### config.mk
export PLATFORM = ihp-sg13g2
export DESIGN_NAME = differential_encoder_tx_flat
export DESIGN_NICKNAME = d
export VERILOG_FILES = /design/src/rtl/differential_encoder_tx_if.sv /design/src/rtl/differential_encoder_tx.sv /design/src/flat_wrapper.sv
export SDC_FILE = /design/constraint.sdc
export NUM_CORES = 1
export LEC_CHECK = 0
export BUFFER_PORTS_ARGS = -buffer_cell sg13g2_buf_2
export CAP_MARGIN = 20
export CORE_AREA = 18 18 108 85
export CTS_CLUSTER_DIAMETER = 60
export CTS_CLUSTER_SIZE = 5
export DETAILED_ROUTE_END_ITERATION = 12
export DIE_AREA = 0 0 126 103
export PLACE_DENSITY_LB_ADDON = 0.12
export REMOVE_ABC_BUFFERS = 1
export SYNTH_ARGS = -nofsm -noshare
export SYNTH_HDL_FRONTEND = slang
export SYNTH_SLANG_ARGS = --single-unit
### constraint.sdc
create_clock -name clk -period 1 [get_ports clk]
set_input_delay 0.05 -clock clk [delete_from_list [all_inputs] [get_ports clk]]
set_output_delay 0.05 -clock clk [all_outputs]
set_load 0.02 [all_outputs]
### src/rtl/differential_encoder_tx_if.sv
// Stream bundle for the differential encoder: dibit input stream and encoded symbol output stream.
// The master modport is the encoder side. The slave modport is the source/sink environment.
interface differential_encoder_tx_if;
  logic       in_valid;
  logic       in_ready;
  logic [1:0] in_dibit;
  logic       in_last;
  logic       out_valid;
  logic       out_ready;
  logic [1:0] out_dibit;
  logic       out_last;

  modport master (
    input  in_valid, in_dibit, in_last, out_ready,
    output in_ready, out_valid, out_dibit, out_last
  );

  modport slave (
    output in_valid, in_dibit, in_last, out_ready,
    input  in_ready, out_valid, out_dibit, out_last
  );
endinterface

### src/rtl/differential_encoder_tx.sv
// Differential (Gray-coded quarter-phase) encoder with a per-frame reference preamble.
// Each frame emits REF_SYMS zero-phase symbols, then one accumulated-phase symbol per input dibit.
module differential_encoder_tx #(
  parameter int unsigned REF_SYMS = 1
) (
  input  logic                      clk,
  input  logic                      rst,
  differential_encoder_tx_if.master bus,
  output logic [15:0]               frame_count
);

  typedef enum logic [1:0] {
    IDLE = 2'd0,
    REF  = 2'd1,
    DATA = 2'd2
  } state_t;

  localparam logic [3:0] REF_LAST = 4'(REF_SYMS - 1);

  function automatic logic [1:0] phase_inc(input logic [1:0] d);
    case (d)
      2'b00:   phase_inc = 2'd0;
      2'b01:   phase_inc = 2'd1;
      2'b11:   phase_inc = 2'd2;
      default: phase_inc = 2'd3;
    endcase
  endfunction

  function automatic logic [1:0] phase_sym(input logic [1:0] p);
    case (p)
      2'd0:    phase_sym = 2'b00;
      2'd1:    phase_sym = 2'b01;
      2'd2:    phase_sym = 2'b11;
      default: phase_sym = 2'b10;
    endcase
  endfunction

  state_t     state, state_nx;
  logic [3:0] ref_cnt, ref_cnt_nx;
  logic [1:0] ph, ph_nx;
  logic [1:0] ph_sum;
  logic       slot_free;
  logic       load;
  logic [1:0] load_dibit;
  logic       load_last;
  logic       fc_inc;

  assign slot_free = !bus.out_valid || bus.out_ready;
  // The 2-bit sum wraps modulo 4 on its own.
  assign ph_sum    = ph + phase_inc(bus.in_dibit);

  always_comb begin
    state_nx     = state;
    ref_cnt_nx   = ref_cnt;
    ph_nx        = ph;
    load         = 1'b0;
    load_dibit   = 2'b00;
    load_last    = 1'b0;
    fc_inc       = 1'b0;
    bus.in_ready = 1'b0;
    unique case (state)
      IDLE: begin
        if (bus.in_valid) begin
          state_nx   = REF;
          ref_cnt_nx = '0;
        end
      end
      REF: begin
        if (slot_free) begin
          load       = 1'b1;
          ph_nx      = 2'd0;
          ref_cnt_nx = ref_cnt + 4'd1;
          if (ref_cnt == REF_LAST) state_nx = DATA;
        end
      end
      DATA: begin
        // Ready reflects only the output slot, never in_valid.
        bus.in_ready = slot_free;
        if (bus.in_valid && slot_free) begin
          ph_nx      = ph_sum;
          load       = 1'b1;
          load_dibit = phase_sym(ph_sum);
          load_last  = bus.in_last;
          if (bus.in_last) begin
            state_nx = IDLE;
            fc_inc   = 1'b1;
          end
        end
      end
      default: state_nx = IDLE;
    endcase
  end

  // Control state: FSM, reference counter, accumulated phase.
  always_ff @(posedge clk or posedge rst) begin
    if (rst) begin
      state   <= IDLE;
      ref_cnt <= '0;
      ph      <= '0;
    end else begin
      state   <= state_nx;
      ref_cnt <= ref_cnt_nx;
      ph      <= ph_nx;
    end
  end

  // Output register: a load wins over a drain, so drain+reload keeps out_valid high.
  always_ff @(posedge clk or posedge rst) begin
    if (rst) begin
      bus.out_valid <= 1'b0;
      bus.out_dibit <= 2'b00;
      bus.out_last  <= 1'b0;
    end else if (load) begin
      bus.out_valid <= 1'b1;
      bus.out_dibit <= load_dibit;
      bus.out_last  <= load_last;
    end else if (bus.out_ready) begin
      bus.out_valid <= 1'b0;
    end
  end

  always_ff @(posedge clk or posedge rst) begin
    if (rst) begin
      frame_count <= '0;
    end else if (fc_inc) begin
      frame_count <= frame_count + 16'd1;
    end
  end

endmodule
### src/flat_wrapper.sv
// flat-port wrapper written by rule: the top's interface ports become plain ports
module differential_encoder_tx_flat 
#(
  parameter int unsigned REF_SYMS = 1
)
  (clk, rst, frame_count, bus_in_valid, bus_in_dibit, bus_in_last, bus_out_ready, bus_in_ready, bus_out_valid, bus_out_dibit, bus_out_last);
  differential_encoder_tx_if bus_i ();
  input  logic clk;
  input  logic rst;
  output logic [15:0] frame_count;
  input wire logic [$bits(bus_i.in_valid)-1:0] bus_in_valid;
  input wire logic [$bits(bus_i.in_dibit)-1:0] bus_in_dibit;
  input wire logic [$bits(bus_i.in_last)-1:0] bus_in_last;
  input wire logic [$bits(bus_i.out_ready)-1:0] bus_out_ready;
  output wire logic [$bits(bus_i.in_ready)-1:0] bus_in_ready;
  output wire logic [$bits(bus_i.out_valid)-1:0] bus_out_valid;
  output wire logic [$bits(bus_i.out_dibit)-1:0] bus_out_dibit;
  output wire logic [$bits(bus_i.out_last)-1:0] bus_out_last;
  assign bus_i.in_valid = bus_in_valid;
  assign bus_i.in_dibit = bus_in_dibit;
  assign bus_i.in_last = bus_in_last;
  assign bus_i.out_ready = bus_out_ready;
  assign bus_in_ready = bus_i.in_ready;
  assign bus_out_valid = bus_i.out_valid;
  assign bus_out_dibit = bus_i.out_dibit;
  assign bus_out_last = bus_i.out_last;
  differential_encoder_tx #(.REF_SYMS(REF_SYMS)) u_core (.clk(clk), .rst(rst), .bus(bus_i), .frame_count(frame_count));
endmodule
### ihp-sg13g2_excerpts/config.mk
# From ihp-sg13g2/config.mk (excerpt)
# The design's config.mk overrides what is set with ?=.
export DONT_USE_CELLS += \
sg13g2_lgcp_1 \
sg13g2_sighold \
sg13g2_slgcp_1 \
sg13g2_dfrbp_2
export MIN_ROUTING_LAYER    ?= Metal2
export MAX_ROUTING_LAYER    ?= Metal5
### ihp-sg13g2_excerpts/tech.lef
# From ihp-sg13g2/lef/sg13g2_tech.lef (excerpt)
LAYER Metal2
  TYPE ROUTING ;
  DIRECTION VERTICAL ;
  PITCH 0.48 ;
  WIDTH 0.20 ;
END Metal2
LAYER Metal3
  TYPE ROUTING ;
  DIRECTION HORIZONTAL ;
  PITCH 0.42 ;
  WIDTH 0.20 ;
END Metal3
LAYER Metal4
  TYPE ROUTING ;
  DIRECTION VERTICAL ;
  PITCH 0.48 ;
  WIDTH 0.20 ;
END Metal4
LAYER Metal5
  TYPE ROUTING ;
  DIRECTION HORIZONTAL ;
  PITCH 0.42 ;
  WIDTH 0.20 ;
END Metal5
# From ihp-sg13g2/lef/sg13g2_stdcell.lef (excerpt)
SITE CoreSite
  CLASS CORE ;
  SIZE 0.48 BY 3.78 ;
END CoreSite
### ihp-sg13g2_excerpts/setRC.tcl
# From ihp-sg13g2/setRC.tcl (excerpt)
# Resistance in kohm and capacitance in pF, per um of wire. Final timing uses extracted values instead.
set_layer_rc -layer Metal2 -resistance 2.53519E-03 -capacitance 1.69121E-04
set_layer_rc -layer Metal3 -resistance 1.54329E-03 -capacitance 1.82832E-04
set_layer_rc -layer Metal4 -resistance 6.31424E-04 -capacitance 1.66454E-04
set_layer_rc -layer Metal5 -resistance 6.84051E-04 -capacitance 8.57431E-05
set_wire_rc -signal -resistance 2.07259E-03 -capacitance 1.73072E-04
set_wire_rc -clock -resistance 2.48603E-03 -capacitance 1.44812E-04
### ihp-sg13g2_excerpts/cells.lib
/* Excerpt of the cell library that the flow read, with its values unchanged. It holds, for a
   selection of cell families, the type with the most total area after synthesis (run 1). Some cells
   of the worst setup path after layout (run 1) are included. Delay tables are given for some arcs
   of that path, cut to the rows and columns near its slews and loads. Of an arc's conditions, only
   those that set its delay on the path are kept. Everything else is left out. */
/* ihp-sg13g2/lib/sg13g2_stdcell_typ_1p20V_25C.lib */
library (sg13g2_stdcell_typ_1p20V_25C) {
  delay_model : table_lookup;
  capacitive_load_unit (1,pf);
  leakage_power_unit : "1pW";
  time_unit : "1ns";
  voltage_unit : "1V";
  nom_temperature : 25;
  nom_voltage : 1.2;
  operating_conditions (sg13g2_stdcell_typ_1p20V_25C) {
    process : 1;
    temperature : 25;
    voltage : 1.2;
  }
  lu_table_template (TIMING_DELAY_7x7ds1) {
    variable_1 : input_net_transition;
    variable_2 : total_output_net_capacitance;
  }
  cell (sg13g2_a21o_1) {
    area : 12.7008;
    cell_leakage_power : 158.296;
    pin (X) {
      direction : "output";
      function : "((A1*A2)+B1)";
    }
    pin (A1) {
      direction : "input";
      capacitance : 0.00271758;
      rise_capacitance : 0.00270998;
      fall_capacitance : 0.00272519;
    }
    pin (A2) {
      direction : "input";
      capacitance : 0.00280734;
      rise_capacitance : 0.00285139;
      fall_capacitance : 0.00276328;
    }
    pin (B1) {
      direction : "input";
      capacitance : 0.00263163;
      rise_capacitance : 0.00269596;
      fall_capacitance : 0.00256731;
    }
  }
  cell (sg13g2_dfrbpq_1) {
    area : 48.9888;
    cell_leakage_power : 510.516;
    pin (Q) {
      direction : "output";
      function : "IQ";
      timing () {
        related_pin : "CLK";
        timing_sense : non_unate;
        timing_type : rising_edge;
        cell_rise (TIMING_DELAY_7x7ds1) {
          index_1 ("0.0186, 0.0966");
          index_2 ("0.001, 0.0234");
          values ( \
            "0.156312, 0.221556", \
            "0.193883, 0.259702" \
          );
        }
      }
    }
    pin (CLK) {
      direction : "input";
      capacitance : 0.00276968;
      rise_capacitance : 0.00296935;
      fall_capacitance : 0.00253673;
    }
    pin (D) {
      direction : "input";
      capacitance : 0.00141962;
      rise_capacitance : 0.00140953;
      fall_capacitance : 0.00142972;
    }
    pin (RESET_B) {
      direction : "input";
      capacitance : 0.00508666;
      rise_capacitance : 0.00509659;
      fall_capacitance : 0.00507838;
    }
    ff (IQ,IQN) {
      clear : "RESET_B'";
      clocked_on : "CLK";
      next_state : "D";
    }
  }
  cell (sg13g2_nand2_1) {
    area : 7.2576;
    cell_leakage_power : 81.2456;
    pin (Y) {
      direction : "output";
      function : "!(A*B)";
    }
    pin (A) {
      direction : "input";
      capacitance : 0.00288593;
      rise_capacitance : 0.00292764;
      fall_capacitance : 0.00284422;
    }
    pin (B) {
      direction : "input";
      capacitance : 0.00297812;
      rise_capacitance : 0.00309603;
      fall_capacitance : 0.0028602;
    }
  }
  cell (sg13g2_nand3_1) {
    area : 9.072;
    pin (Y) {
      direction : "output";
      function : "!(A*B*C)";
      timing () {
        related_pin : "C";
        timing_sense : negative_unate;
        timing_type : combinational;
        cell_fall (TIMING_DELAY_7x7ds1) {
          index_1 ("0.0186, 0.0966");
          index_2 ("0.001, 0.0234, 0.039");
          values ( \
            "0.0571511, 0.192513, 0.285443", \
            "0.0828929, 0.223763, 0.317191" \
          );
        }
      }
    }
    pin (A) {
      direction : "input";
      capacitance : 0.00287977;
      rise_capacitance : 0.00291574;
      fall_capacitance : 0.0028438;
    }
    pin (B) {
      direction : "input";
      capacitance : 0.00300949;
      rise_capacitance : 0.00311491;
      fall_capacitance : 0.00290407;
    }
    pin (C) {
      direction : "input";
      capacitance : 0.00297917;
      rise_capacitance : 0.00310025;
      fall_capacitance : 0.00285809;
    }
  }
  cell (sg13g2_nor3_1) {
    area : 9.072;
    cell_leakage_power : 95.0841;
    pin (Y) {
      direction : "output";
      function : "!(A+B+C)";
    }
    pin (A) {
      direction : "input";
      capacitance : 0.00301098;
      rise_capacitance : 0.00297013;
      fall_capacitance : 0.00305182;
    }
    pin (B) {
      direction : "input";
      capacitance : 0.00302226;
      rise_capacitance : 0.00301265;
      fall_capacitance : 0.00303188;
    }
    pin (C) {
      direction : "input";
      capacitance : 0.00289876;
      rise_capacitance : 0.00297618;
      fall_capacitance : 0.00282134;
    }
  }
  cell (sg13g2_nor4_1) {
    area : 10.8864;
    pin (Y) {
      direction : "output";
      function : "!(A+B+C+D)";
      timing () {
        related_pin : "C";
        timing_sense : negative_unate;
        timing_type : combinational;
        cell_rise (TIMING_DELAY_7x7ds1) {
          index_1 ("0.0186, 0.0966, 0.174");
          index_2 ("0.001, 0.0234, 0.039");
          values ( \
            "0.0976314, 0.364548, 0.54786", \
            "0.121566, 0.390387, 0.574334", \
            "0.138547, 0.414868, 0.598958" \
          );
        }
      }
    }
    pin (A) {
      direction : "input";
      capacitance : 0.00298675;
      rise_capacitance : 0.0029524;
      fall_capacitance : 0.00302109;
    }
    pin (B) {
      direction : "input";
      capacitance : 0.003003;
      rise_capacitance : 0.00299387;
      fall_capacitance : 0.00301212;
    }
    pin (C) {
      direction : "input";
      capacitance : 0.00297233;
      rise_capacitance : 0.00298617;
      fall_capacitance : 0.00295848;
    }
    pin (D) {
      direction : "input";
      capacitance : 0.00283259;
      rise_capacitance : 0.00292446;
      fall_capacitance : 0.00274073;
    }
  }
  cell (sg13g2_xnor2_1) {
    area : 14.5152;
    cell_leakage_power : 194.767;
    pin (Y) {
      direction : "output";
      function : "!(A^B)";
      timing () {
        related_pin : "B";
        timing_sense : positive_unate;
        timing_type : combinational;
        when : "A";
        cell_fall (TIMING_DELAY_7x7ds1) {
          index_1 ("0.0966, 0.174");
          index_2 ("0.001, 0.0234, 0.039");
          values ( \
            "0.103958, 0.197621, 0.261463", \
            "0.124748, 0.219568, 0.283388" \
          );
        }
      }
    }
    pin (A) {
      direction : "input";
      capacitance : 0.00562179;
      rise_capacitance : 0.00565498;
      fall_capacitance : 0.0055886;
    }
    pin (B) {
      direction : "input";
      capacitance : 0.00508831;
      rise_capacitance : 0.00510961;
      fall_capacitance : 0.00506701;
    }
  }
}
; ---- Word level (Yosys, flattened, before mapping)
; Cells that the tools add are included.
[word_totals]
regBits = 28
in_bits = 7
wordCells = 61
output_inout_bits = 21
[op_classes]
reduce_logical = 13
eq_ne = 11
muxes = 27
add_sub_neg = 3
[op_table]
columns = op, n
row1 = 2-bit 2-to-1 mux, 9
row2 = 2-bit one-hot mux with 3 select lines, 3
row3 = 16-bit by 1-bit adder with 16-bit output (second input constant), 1
row4 = 1-bit 2-to-1 mux, 10
row5 = 4-bit 2-to-1 mux, 2
row6 = 4-bit one-hot mux with 2 select lines, 1
row7 = 2-bit by 1-bit equality test with 1-bit output (second input constant), 3
row8 = 2-bit equality test (second input constant), 3
row9 = 2-bit zero test, 3
row10 = 2-bit by 1-bit inequality test with 1-bit output (second input constant), 3
row11 = 3-bit AND reduction, 2
row12 = 2-bit nonzero test, 3
row13 = 5-bit AND reduction, 1
row14 = 4-bit by 1-bit adder with 4-bit output (second input constant), 1
row15 = 4-bit zero test, 1
row16 = 2-bit inequality test (second input constant), 2
row17 = 2-bit one-hot mux with 2 select lines, 1
row18 = 2-bit adder, 1
row19 = 1-bit one-hot mux with 2 select lines, 1
row20 = 1-bit logical AND, 1
row21 = 1-bit zero test, 1
row22 = 1-bit logical OR, 1

; ---- Longest topological paths before layout
; Gate-level depths: netlist (run 1).
[depth]
word_depth = 7
ltp_mapped = 5
ltp_nobuf = 4

; ---- Least setup slack after synthesis (run 1)
; Ideal clock, no wire load.
[synth_path]
path_kind = flip-flop to flip-flop
from = reg u_core.frame_count[1]
to = reg u_core.frame_count[12]
n_path_buf = 0
arrival_ns = 0.933
path_stages_with_launch = 5
setup_slack_ns = -0.061
required_time_ns = 0.872
setup_time_ns = 0.128
period_less_slack_ns = 1.061
cell_sequence = dfrbpq_1 > nand4_1 > or3_2 > nor4_2 > xnor2_1
[synth_between]
elab_chain_cells = 1
[synth_rtl]
columns = element, line
row1 = "start, declared", differential_encoder_tx.sv:9  ; output logic [15:0] frame_count
row2 = "start signal, assigned", differential_encoder_tx.sv:126  ; frame_count <= frame_count + 16'd1;
row3 = 16-bit by 1-bit adder with 16-bit output, differential_encoder_tx.sv:126
; No other way between the ends.
; A chain may end at the register's enable or synchronous reset.

; ---- Worst setup path in the final report (run 1)
[layout_path]
from = reg u_core.frame_count[7]
to = reg u_core.frame_count[15]
; The elaborated chain is that of the path after synthesis.

; ---- Use of the excerpt's cells after synthesis (run 1)
[synth_cells_by_type]
columns = cell_type, n, total_area_um2
row1 = dfrbpq_1, 28, 1371.7
row2 = xnor2_1, 18, 261.3
row3 = nand2_1, 12, 87.1
row4 = a21o_1, 5, 63.5
row5 = nand3_1, 7, 63.5
row6 = nor3_1, 7, 63.5
row7 = nor4_1, 2, 21.8
row8 = other types (19), 51, 540.7
row9 = total, 130, 2473.0

; ---- Cell delays on the worst setup path of the routed design (run 1)
; With extracted wires. A load is pins plus wire; the timer also models wire resistance, so a delay can differ from the table's value at that load.
[layout_path_start]
path_kind = flip-flop to flip-flop
launch_clock_arrival_ns = 0.1908
[layout_arcs]
columns = cell_type, arc, edge_in_out, wire_delay_in_ns, input_transition_ns, fanout, load_cap_pF, cell_delay_ns, t_out_ns
row1 = dfrbpq_1, CLK->Q, rise->rise, 0.0000, 0.0462, 2, 0.0086, 0.1919, 0.3828
row2 = nand3_1, C->Y, rise->fall, 0.0001, 0.0449, 2, 0.0138, 0.1441, 0.5269
row3 = nor4_1, C->Y, fall->rise, 0.0002, 0.1347, 1, 0.0044, 0.1712, 0.6983
row4 = buf_2, A->X, rise->rise, 0.0000, 0.1467, 3, 0.0130, 0.1280, 0.8263
row5 = nand4_1, D->Y, rise->fall, 0.0002, 0.0417, 1, 0.0075, 0.1426, 0.9691
row6 = xnor2_1, B->Y, fall->fall, 0.0001, 0.1265, 1, 0.0032, 0.1214, 1.0905
[layout_path_end]
arrival_ns = 1.0905
required_time_ns = 1.0791
setup_slack_ns = -0.0114

==> results of run 1 <==
[power by group through the flow]
stage | logic [mW] | clock network [mW] | registers, mW
after floorplan | 0.375 | 0 | 2.02
after CTS | 0.806 | 0.432 | 1.91
after detailed placement | 0.797 | 0 | 1.93
after global placement | 0.775 | 0 | 1.92
final | 0.823 | 0.416 | 1.91
after global routing | 0.925 | 0.471 | 1.93
[flip-flops by register name, summed over array words and instances, names as in the netlist]
name / flops
u_core.state: 2
u_core.ph: 2
u_core.frame_count: 16
u_core.ref_cnt: 4
u_core.bus.out_valid: 1
u_core.bus.out_dibit: 2
u_core.bus.out_last: 1
[how the worst max path moves through the flow]
stage                                start                      to  slack (ns)  depth (start not counted)
floorplan                  u_core.state[1]  u_core.frame_count[12]       -0.09                          4
global placement           u_core.state[1]            u_core.ph[0]       0.007                          5
detailed placement         u_core.state[1]            u_core.ph[0]       -0.02                          5
CTS                        u_core.state[1]   u_core.frame_count[5]      -0.008                          5
global route        u_core.frame_count[10]  u_core.frame_count[15]       -0.11                          5
finish               u_core.frame_count[7]  u_core.frame_count[15]       -0.01                          5
[cell families (layout without fill, tap and decap cells)]
kind of cell | after synthesis | after routing | share of synthesized area, %
AO/OA/AOI/OAI | 13 | 13 | 5.57
AND/OR/NAND/NOR | 58 | 58 | 22.7
XOR/XNOR | 21 | 21 | 12.3
multiplexers | 3 | 3 | 2.20
buffers and inverters | 7 | 73 | 1.69
flip-flops | 28 | 28 | 55.5
[routing by layer]
layer   track usage (%)  share of wire, %  vias to the layer above
Metal2             12.7                50                      502
Metal5                0                 0                        -
Metal1                -                 -                      605
Metal3             8.80                48                        6
Metal4                0               1.6                        0
[timing repair]
item / in CTS / in global routing
resized for setup: 3 / 7
endpoints found under the hold margin: 0 / 0
pin swaps: 1 / 5
setup buffers: 0 / 2
endpoints found under the setup margin: 5 / 23
[per-stage QoR]
step | area (sq um) | util, % | total power, mW
2_1_floorplan | 2460 | - | 2.40
3_3_place_gp | 2960 | 51.4 | 2.70
3_5_place_dp | 2960 | 51.4 | 2.73
4_1_cts | 3050 | 52.8 | 3.14
5_1_grt | 3090 | 53.6 | 3.33
6_report | 3090 | 53.6 | 3.15
[cell usage after synthesis (3+ instances only)]
library cell	count
sg13g2_a21o_1	5
sg13g2_nor3_1	7
sg13g2_nand3_1	7
sg13g2_xor2_1	3
sg13g2_dfrbpq_1	28
sg13g2_xnor2_1	18
sg13g2_nand2b_1	3
sg13g2_nand4_1	7
sg13g2_mux2_1	3
sg13g2_o21ai_1	5
sg13g2_and2_1	3
sg13g2_inv_1	6
sg13g2_nor2_1	6
sg13g2_nand2_1	12
[cell type report]
class / count / area share (%)
Multi-Input combinational cell: 95 / 35.2
Timing Repair Buffer: 62 / 17.0
Inverter: 6 / 1.06
Clock buffer: 5 / 2.35
Sequential cell: 28 / 44.4
[critical path: stages (launching register included)]
cell             delay (ns)
sg13g2_dfrbpq_1        0.19
sg13g2_nand3_1         0.14
sg13g2_nor4_1          0.17
sg13g2_buf_2           0.13
sg13g2_nand4_1         0.14
sg13g2_xnor2_1         0.12
==> flow_summary_export.csv, run 1 <==
group,metric,value,unit
drt,vias,1113,
run,max_cap_viols,0,
setup_path,timing.rr.start,"u_core.frame_count[7]",
sta,setup_viol_count_final,1,
drt,route.layer.metal2.wl,2240,um
drt,detailedRoute.firstIterationViolations,29,
global_routing,grt_pass1_wl,7480,um
sta,clock-skew-final,0.00509,ns
floorplan,overall_die_area,13000,sq um
logic_synthesis,netlist.top_cell.by_area,"sg13g2_dfrbpq_1",
power_and_ir_drop,power.share.combinational,26.1,%
global_routing,overflow_left_after_global_routing,0,
clock_network,numCtsBuffers,5,
worst_hold_path,min_path_type,"primary input to register",
floorplan,placementRows,17,
power_and_ir_drop,switching_power,0.769,mW
logic_synthesis,ys_seq_elements,28,
placement,port-buffer-count,27,
placement,dp_slack,-0.0190,ns
sta,post-route-min-period,1.01,ns
drt,avgRoutedWirePerCell,22.9,um
drt,postRouteWirelength,4490,um
sta,slew_violations,0,
global_routing,antenna_found_initial,0,
power_and_ir_drop,ir_worst_vdd,6110,uV
drt,metal3_length,2180,um
logic_synthesis,dominantRegCellSynth,"sg13g2_dfrbpq_1",
clock_network,clk_path_buf_depth,2,
logic_synthesis,synth_sequential_area_ratio,55.5,%
drt,postRouteAntennaNets,0,
setup_path,worst_path_maximum_fanout,3,
clock_network,clock_latency,0.20,ns
sta,fin_setup_tns,-0.0114,ns
clock_network,holdBufCountCts,0,
setup_path,setup_slack_of_the_most_critical_reg_to_reg_path,-0.01,ns
power_and_ir_drop,static-leakage-power,181,nW
clock_network,root_buffer_cell,"sg13g2_buf_4",
power_and_ir_drop,power.switching_fraction,24.4,%
logic_synthesis,synthDominantCellAreaShare,55.5,%
sta,final.setup.worst_slack,-0.0114,ns
setup_path,critical_path.startpoint_type,"register",
logic_synthesis,mappedNetlistArea,2470,sq um
sta,timing_worst_slew_pin_value,0.227,ns
floorplan,initial_core_util,42.9,%
floorplan,die_w,126,um
cells_and_area,drive_gt1_share,25.5,%
outcome,failed_checks,"setup timing",
global_routing,grt_util_all_layers,5.25,%
placement,gp_routability_congestion,0.477,
setup_path,rr_endpoint,"u_core.frame_count[15]",
floorplan,floorplan.io_pins,28,
setup_path,worst-endpoint-arrival,1.09,ns
drt,metal4_wirelength,73,um
cells_and_area,multiInputGateArea,1090,sq um
drt,drt_first_pass_iters,4,
cells_and_area,layout.cells.non_filler,196,
cells_and_area,fillers,328,
drt,drt-vias-per-instance,5.68,
power_and_ir_drop,power.density,1020,nW/um^2
sta,pins_over_their_fanout_limit,0,
global_routing,grt_max_degree,9,
floorplan,die_h,103,um
setup_path,critPathRequiredTime,1.08,ns
cells_and_area,areaGrowthSynthToFinish,25.0,%
sta,min_period_over_period,101,%
power_and_ir_drop,clockPowerShare,13.2,%
worst_hold_path,worstHoldEndpoint,"u_core.bus.out_last",
sta,grt_setup_unrepaired,"true",
floorplan,well_tap_cells,0,
placement,hpwlAfterDp,3610,um
outcome,status,"finished, violations left",
logic_synthesis,netlist_top_cells_area,"sg13g2_dfrbpq_1 (55%), sg13g2_xnor2_1 (11%), sg13g2_nand2_1 (3.5%), sg13g2_nand4_1 (3.1%), sg13g2_a21o_1 (2.6%)",
clock_network,clk_transition_reported_paths,0.05,ns
cells_and_area,top_library_cells_by_usage_in_the_layout_fill_and_taps_aside,"sg13g2_buf_2 (33), sg13g2_buf_1 (27), sg13g2_dfrbpq_1 (27)",
clock_network,htree_levels,2,
sta,report.final.hold_viol_count,0,
power_and_ir_drop,cell_internal_pwr,2.38,mW
setup_path,timing.setup.critical_path_class,"register to register",
power_and_ir_drop,seqPwrFrac,60.7,%
drt,route.detailed.drc,0,
setup_path,capturing_element_type_of_the_critical_path,"register",
setup_path,ff2ff_path_depth,5,
logic_synthesis,synthCells,130,
cells_and_area,antenna-diode-count,0,
clock_network,clock_sinks,28,
logic_synthesis,avgSynthCellArea,19.0,sq um
cells_and_area,seq_area,1370,sq um
logic_synthesis,yosys_warnings,1,
global_routing,number_of_global_route_vias_before_repair,1218,
sta,slew_margin_rel,90.9,%
worst_hold_path,min_from,"bus_in_last",
floorplan,core_area,5770,sq um
sta,finalHoldWorstSlack,0.0612,ns
cells_and_area,finalNetCount,205,
sta,fmaxAchievable,0.989,GHz
worst_hold_path,hold_path_depth,3,
clock_network,cts_tree,"built",
cells_and_area,layout_commonest_cell,"sg13g2_buf_2",
logic_synthesis,synth_cell_type_count,26,
placement,dp.cells,189,
No activity file was read; power rests on OpenSTA's default activity.
==> inputs of run 2 (changes only) <==
RECOVER_POWER = 25   (was not set)
==> run 2 against run 1 <==
Against the previous run: the run still ends with setup timing unresolved; routed wire length barely moved; clock power is essentially flat; global-route usage unchanged; non-clock buffer count unchanged; critical path type unchanged; first-iteration DRC count stayed put; combinational power barely moved; worst hold slack about the same; fmax unchanged.
==> flow_summary_export.csv, run 2 (synthesis gave the netlist of run 1 again) <==
group,metric,value,unit
run,max_cap_viols,0,
clock_network,clock_sinks,28,
global_routing,overflow_left_after_global_routing,0,
floorplan,die_h,103,um
placement,gp_routability_congestion,0.477,
drt,avgRoutedWirePerCell,22.9,um
cells_and_area,largest_register,"u_core.frame_count",
sta,min_period_over_period,101,%
global_routing,grt_pass1_wl,7480,um
cells_and_area,areaGrowthSynthToFinish,24.7,%
sta,pins_over_their_fanout_limit,0,
sta,clock-skew-final,0.00509,ns
placement,dp.cells,189,
power_and_ir_drop,static-leakage-power,181,nW
global_routing,grt_util_all_layers,5.25,%
drt,detailedRoute.firstIterationViolations,29,
worst_hold_path,hold_path_depth,3,
power_and_ir_drop,power.density,1020,nW/um^2
sta,setup_viol_count_final,1,
cells_and_area,layout.cells.non_filler,196,
sta,grt_setup_unrepaired,"true",
cells_and_area,layout_commonest_cell,"sg13g2_buf_2",
drt,route.detailed.drc,0,
cells_and_area,drive_gt1_share,25.0,%
floorplan,floorplan.io_pins,28,
setup_path,timing.setup.critical_path_class,"register to register",
clock_network,cts_tree,"built",
setup_path,worst_path_maximum_fanout,3,
sta,report.final.hold_viol_count,0,
power_and_ir_drop,post-layout-total-power,3.15,mW
sta,timing_worst_slew_pin_value,0.227,ns
global_routing,antenna_found_initial,0,
sta,post-route-min-period,1.01,ns
cells_and_area,antenna-diode-count,0,
drt,drt_first_pass_iters,4,
cells_and_area,top_library_cells_by_usage_in_the_layout_fill_and_taps_aside,"sg13g2_buf_2 (33), sg13g2_buf_1 (28), sg13g2_dfrbpq_1 (27)",
floorplan,core_area,5770,sq um
sta,fin_setup_tns,-0.0114,ns
worst_hold_path,min_path_type,"primary input to register",
sta,slew_margin_rel,90.9,%
sta,fmaxAchievable,0.989,GHz
floorplan,placementRows,17,
drt,drt-vias-per-instance,5.68,
clock_network,holdBufCountCts,0,
setup_path,critPathRequiredTime,1.08,ns
setup_path,critical_path.top_delay_family,"simple AND/OR/NAND/NOR gates",
floorplan,die_w,126,um
setup_path,capturing_element_type_of_the_critical_path,"register",
sta,final.setup.worst_slack,-0.0114,ns
placement,port-buffer-count,27,
power_and_ir_drop,ir_worst_vdd,6110,uV
drt,postRouteAntennaNets,0,
clock_network,clk_path_buf_depth,2,
outcome,failed_checks,"setup timing",
clock_network,htree_levels,2,
outcome,status,"finished, violations left",
setup_path,cell_breakdown_of_the_critical_path,"nand3_1 -> nor4_1 -> buf_2 -> nand4_1 -> xnor2_1",
global_routing,number_of_global_route_vias_before_repair,1218,
clock_network,clock_latency,0.20,ns
cells_and_area,finalNetCount,205,
setup_path,worst-endpoint-arrival,1.09,ns
clock_network,root_buffer_cell,"sg13g2_buf_4",
clock_network,clk_transition_reported_paths,0.05,ns
clock_network,numCtsBuffers,5,
setup_path,crit_cells,5,
drt,postRouteWirelength,4490,um
setup_path,slowest_delay,0.19,ns
floorplan,well_tap_cells,0,
placement,hpwlAfterDp,3610,um
floorplan,overall_die_area,13000,sq um
setup_path,critical_path.startpoint_type,"register",
setup_path,cp_buf_inv_count,1,
global_routing,grt_max_degree,9,
floorplan,initial_core_util,42.9,%
sta,slew_violations,0,
drt,vias,1113,
setup_path,ff2ff_path_depth,5,
cells_and_area,top_regs,"u_core.frame_count x16, u_core.ref_cnt x4",
cells_and_area,flip_flop_count_of_the_largest_register_after_layout,16,
setup_path,timing.critical_path.slowest_stage_cell,"sg13g2_dfrbpq_1",
==> run 2: cell count changes in the layout (fill, tap and decap cells not counted) <==
cell | previous run | this run
sg13g2_buf_4 | 7 | 6
sg13g2_buf_1 | 27 | 28
==> run 2: final timing paths <==
path / start / endpoint / slack (ns)
setup / recovery: u_core.frame_count[7] / u_core.frame_count[15] / -0.01
hold / removal: bus_in_last / u_core.bus.out_last / 0.06
setup reg to reg: u_core.frame_count[7] / u_core.frame_count[15] / -0.01
hold reg to reg: u_core.bus.out_dibit[0] / u_core.bus.out_dibit[0] / 0.29
max in group asynchronous: rst / u_core.frame_count[8] / 0.47
min in group asynchronous: rst / u_core.frame_count[15] / 0.08
==> run 2: area by class of cell <==
cell class	instances	area (sq um)
clock buffers	5	72.6
inverters	6	32.7
repair buffers	62	517
fillers	329	2680
flip-flops and latches	28	1370
multi-input cells	95	1090
==> run 2: worst reg2reg max path: stages (launching register included) <==
cell,delay (ns)
sg13g2_dfrbpq_1,0.19
sg13g2_nand3_1,0.14
sg13g2_nor4_1,0.17
sg13g2_buf_2,0.13
sg13g2_nand4_1,0.14
sg13g2_xnor2_1,0.12
==> run 2: per-layer routing <==
layer	global-route usage, %	wire length, um
Metal4	0	73
Metal2	12.7	2240
Metal5	0	0
Metal3	8.80	2170
==> run 2: report_power, final <==
part           internal (mW)  total [mW]  switching (mW)
Sequential              1.81        1.91          0.0984
Combinational          0.382       0.822           0.440
Clock                  0.185       0.416           0.230
Total                   2.38        3.15           0.769
==> run 2: timing repair <==
action                     CTS  global route
resized for setup            3             7
setup buffers                0             2
pin swaps                    1             5
setup endpoints to repair    5            23
==> run 2: stage by stage <==
step / hold slack, ns / setup slack [ns] / util [%] / area, sq um
4_1_cts: 0.0593 / -0.00782 / 52.8 / 3050
5_1_grt: 0.0690 / -0.113 / 53.5 / 3080
3_3_place_gp: 0.268 / 0.00687 / 51.4 / 2960
3_5_place_dp: 0.271 / -0.0190 / 51.4 / 2960
6_report: 0.0614 / -0.0114 / 53.5 / 3080
2_1_floorplan: 0.164 / -0.0941 / - / 2460
==> inputs of run 3 (changes only) <==
CORE_AREA = 18 18 91 94   (was 18 18 108 85)
DIE_AREA = 0 0 109 112   (was 0 0 126 103)
==> run 3 against run 2 <==
Against the previous run: the flow still finishes with violations (setup timing); power is 0.14% lower; final cell count grew 2.0%; die area is 5.9% lower; sequential share of layout area down 0.50 points; routed wire length rose by 0.85%; flip-flop and latch count is the same; clock-buffer cell count is the same; global-route usage down 0.090 points; via count rose by 1.8%; critical endpoint unchanged.
==> flow_summary_export.csv, run 3 (synthesis gave the netlist of run 1 again) <==
group,metric,value,unit
floorplan,die_w,109,um
setup_path,critPathRequiredTime,1.08,ns
sta,pins_over_their_fanout_limit,0,
drt,detailedRoute.firstIterationViolations,69,
floorplan,well_tap_cells,0,
power_and_ir_drop,ir_worst_vdd,11100,uV
cells_and_area,fillers,290,
setup_path,worst-endpoint-arrival,1.11,ns
global_routing,grt_max_degree,9,
sta,fin_setup_tns,-0.0882,ns
clock_network,clk_path_buf_depth,2,
worst_hold_path,min_from,"bus_in_last",
setup_path,worst_path_maximum_fanout,3,
sta,setup_viol_count_final,6,
clock_network,cts_tree,"built",
cells_and_area,top_library_cells_by_usage_in_the_layout_fill_and_taps_aside,"sg13g2_buf_2 (33), sg13g2_buf_1 (33), sg13g2_dfrbpq_1 (25)",
drt,vias,1133,
sta,slew_violations,0,
cells_and_area,antenna-diode-count,0,
cells_and_area,drive_gt1_share,27.0,%
global_routing,overflow_left_after_global_routing,0,
floorplan,overall_die_area,12200,sq um
sta,finalHoldWorstSlack,0.0598,ns
setup_path,timing.rr.start,"u_core.frame_count[2]",
floorplan,core_area,5210,sq um
placement,dpl-instance-area,2910,sq um
global_routing,grt_pass1_wl,6950,um
setup_path,slowest_delay,0.21,ns
floorplan,die_h,112,um
drt,postRouteWirelength,4520,um
clock_network,clk_transition_reported_paths,0.05,ns
sta,grt_setup_unrepaired,"true",
floorplan,floorplan.io_pins,28,
cells_and_area,finalNetCount,209,
cells_and_area,flip_flop_count_of_the_largest_register_after_layout,16,
cells_and_area,largest_register,"u_core.frame_count",
placement,dp.cells,183,
floorplan,initial_core_util,47.5,%
clock_network,clock_latency,0.20,ns
setup_path,timing.setup.critical_path_class,"register to register",
setup_path,timing.critical_path.slowest_stage_cell,"sg13g2_dfrbpq_1",
cells_and_area,area_of_all_placed_cells_without_fillers,3130,sq um
power_and_ir_drop,static-leakage-power,143,nW
cells_and_area,areaGrowthSynthToFinish,26.5,%
placement,port-buffer-count,27,
placement,gp_routability_congestion,0.482,
drt,route.detailed.drc,0,
sta,final.setup.worst_slack,-0.0348,ns
power_and_ir_drop,post-layout-total-power,3.15,mW
setup_path,critPathLaunch,"u_core.frame_count[2]",
clock_network,clock_sinks,28,
outcome,failed_checks,"setup timing",
sta,post-route-min-period,1.03,ns
clock_network,htree_levels,2,
clock_network,holdBufCountCts,0,
cells_and_area,top_regs,"u_core.frame_count x16, u_core.ref_cnt x4",
sta,clock-skew-final,0.00622,ns
global_routing,grt_util_all_layers,5.16,%
drt,postRouteAntennaNets,0,
clock_network,root_buffer_cell,"sg13g2_buf_4",
placement,hpwlAfterDp,3470,um
clock_network,numCtsBuffers,5,
global_routing,number_of_global_route_vias_before_repair,1098,
drt,avgRoutedWirePerCell,22.6,um
setup_path,cell_breakdown_of_the_critical_path,"nand3_1 -> nor4_2 -> buf_2 -> nand4_1 -> xnor2_1",
cells_and_area,layout.cells.non_filler,200,
drt,drt_first_pass_iters,4,
sta,fmaxAchievable,0.966,GHz
setup_path,critical_path.startpoint_type,"register",
power_and_ir_drop,power.density,1010,nW/um^2
worst_hold_path,min_path_type,"primary input to register",
run,max_cap_viols,0,
global_routing,antenna_found_initial,0,
floorplan,placementRows,19,
sta,report.final.hold_viol_count,0,
outcome,status,"finished, violations left",
placement,dp_slack,-0.0452,ns
setup_path,capturing_element_type_of_the_critical_path,"register",
sta,min_period_over_period,103,%
drt,drt-vias-per-instance,5.67,
sta,slew_margin_rel,90.9,%
cells_and_area,final_core_util,60.1,%
sta,timing_worst_slew_pin_value,0.229,ns
[run 3: worst max-delay path, delay by kind of cell (launching register included)]
kind,cells,cell delay [ns]
and+or+nand+nor,3,0.47
buffers and inverters,1,0.13
xor gates and xnor gates,1,0.11
DFF,1,0.21
[run 3: path summary, 6_finish.rpt]
kind                                     endpoint  slack, ns  cells past startpoint
max                        u_core.frame_count[15]      -0.03                      5
min                           u_core.bus.out_last       0.06                      3
max reg2reg                u_core.frame_count[15]      -0.03                      5
min reg2reg                u_core.frame_count[15]       0.28                      1
max in group asynchronous  u_core.frame_count[11]       0.58                      3
min in group asynchronous   u_core.frame_count[5]       0.12                      2
[run 3: what timing repair did]
item / in CTS / in global routing
resized for setup: 6 / 10
pin swaps: 7 / 8
endpoints found under the setup margin: 11 / 21
setup buffers: 4 / 8
[run 3: report_power, final]
part | switching (mW) | internal [mW]
sequential | 0.0970 | 1.82
clock | 0.226 | 0.185
combinational | 0.439 | 0.380
total | 0.762 | 2.38
[run 3: metal layers]
metal   vias to the layer above  global-route usage, %  routed length [um]  part of all wire, %
Metal3                       28                   7.25                1790                   39
Metal2                      487                   14.5                2610                   58
Metal5                        -                      0                   0                    0
Metal4                        0                      0                 127                  2.8
Metal1                      618                      -                   -                    -
[run 3: final cells by class]
class / count / area (sq um) / area share (%)
sequential: 28 / 1380 / 44.0
multi-input combinational: 95 / 1100 / 35.3
timing repair buffer: 66 / 539 / 17.2
clock buffer: 5 / 72.6 / 2.32
inverter: 6 / 34.5 / 1.10
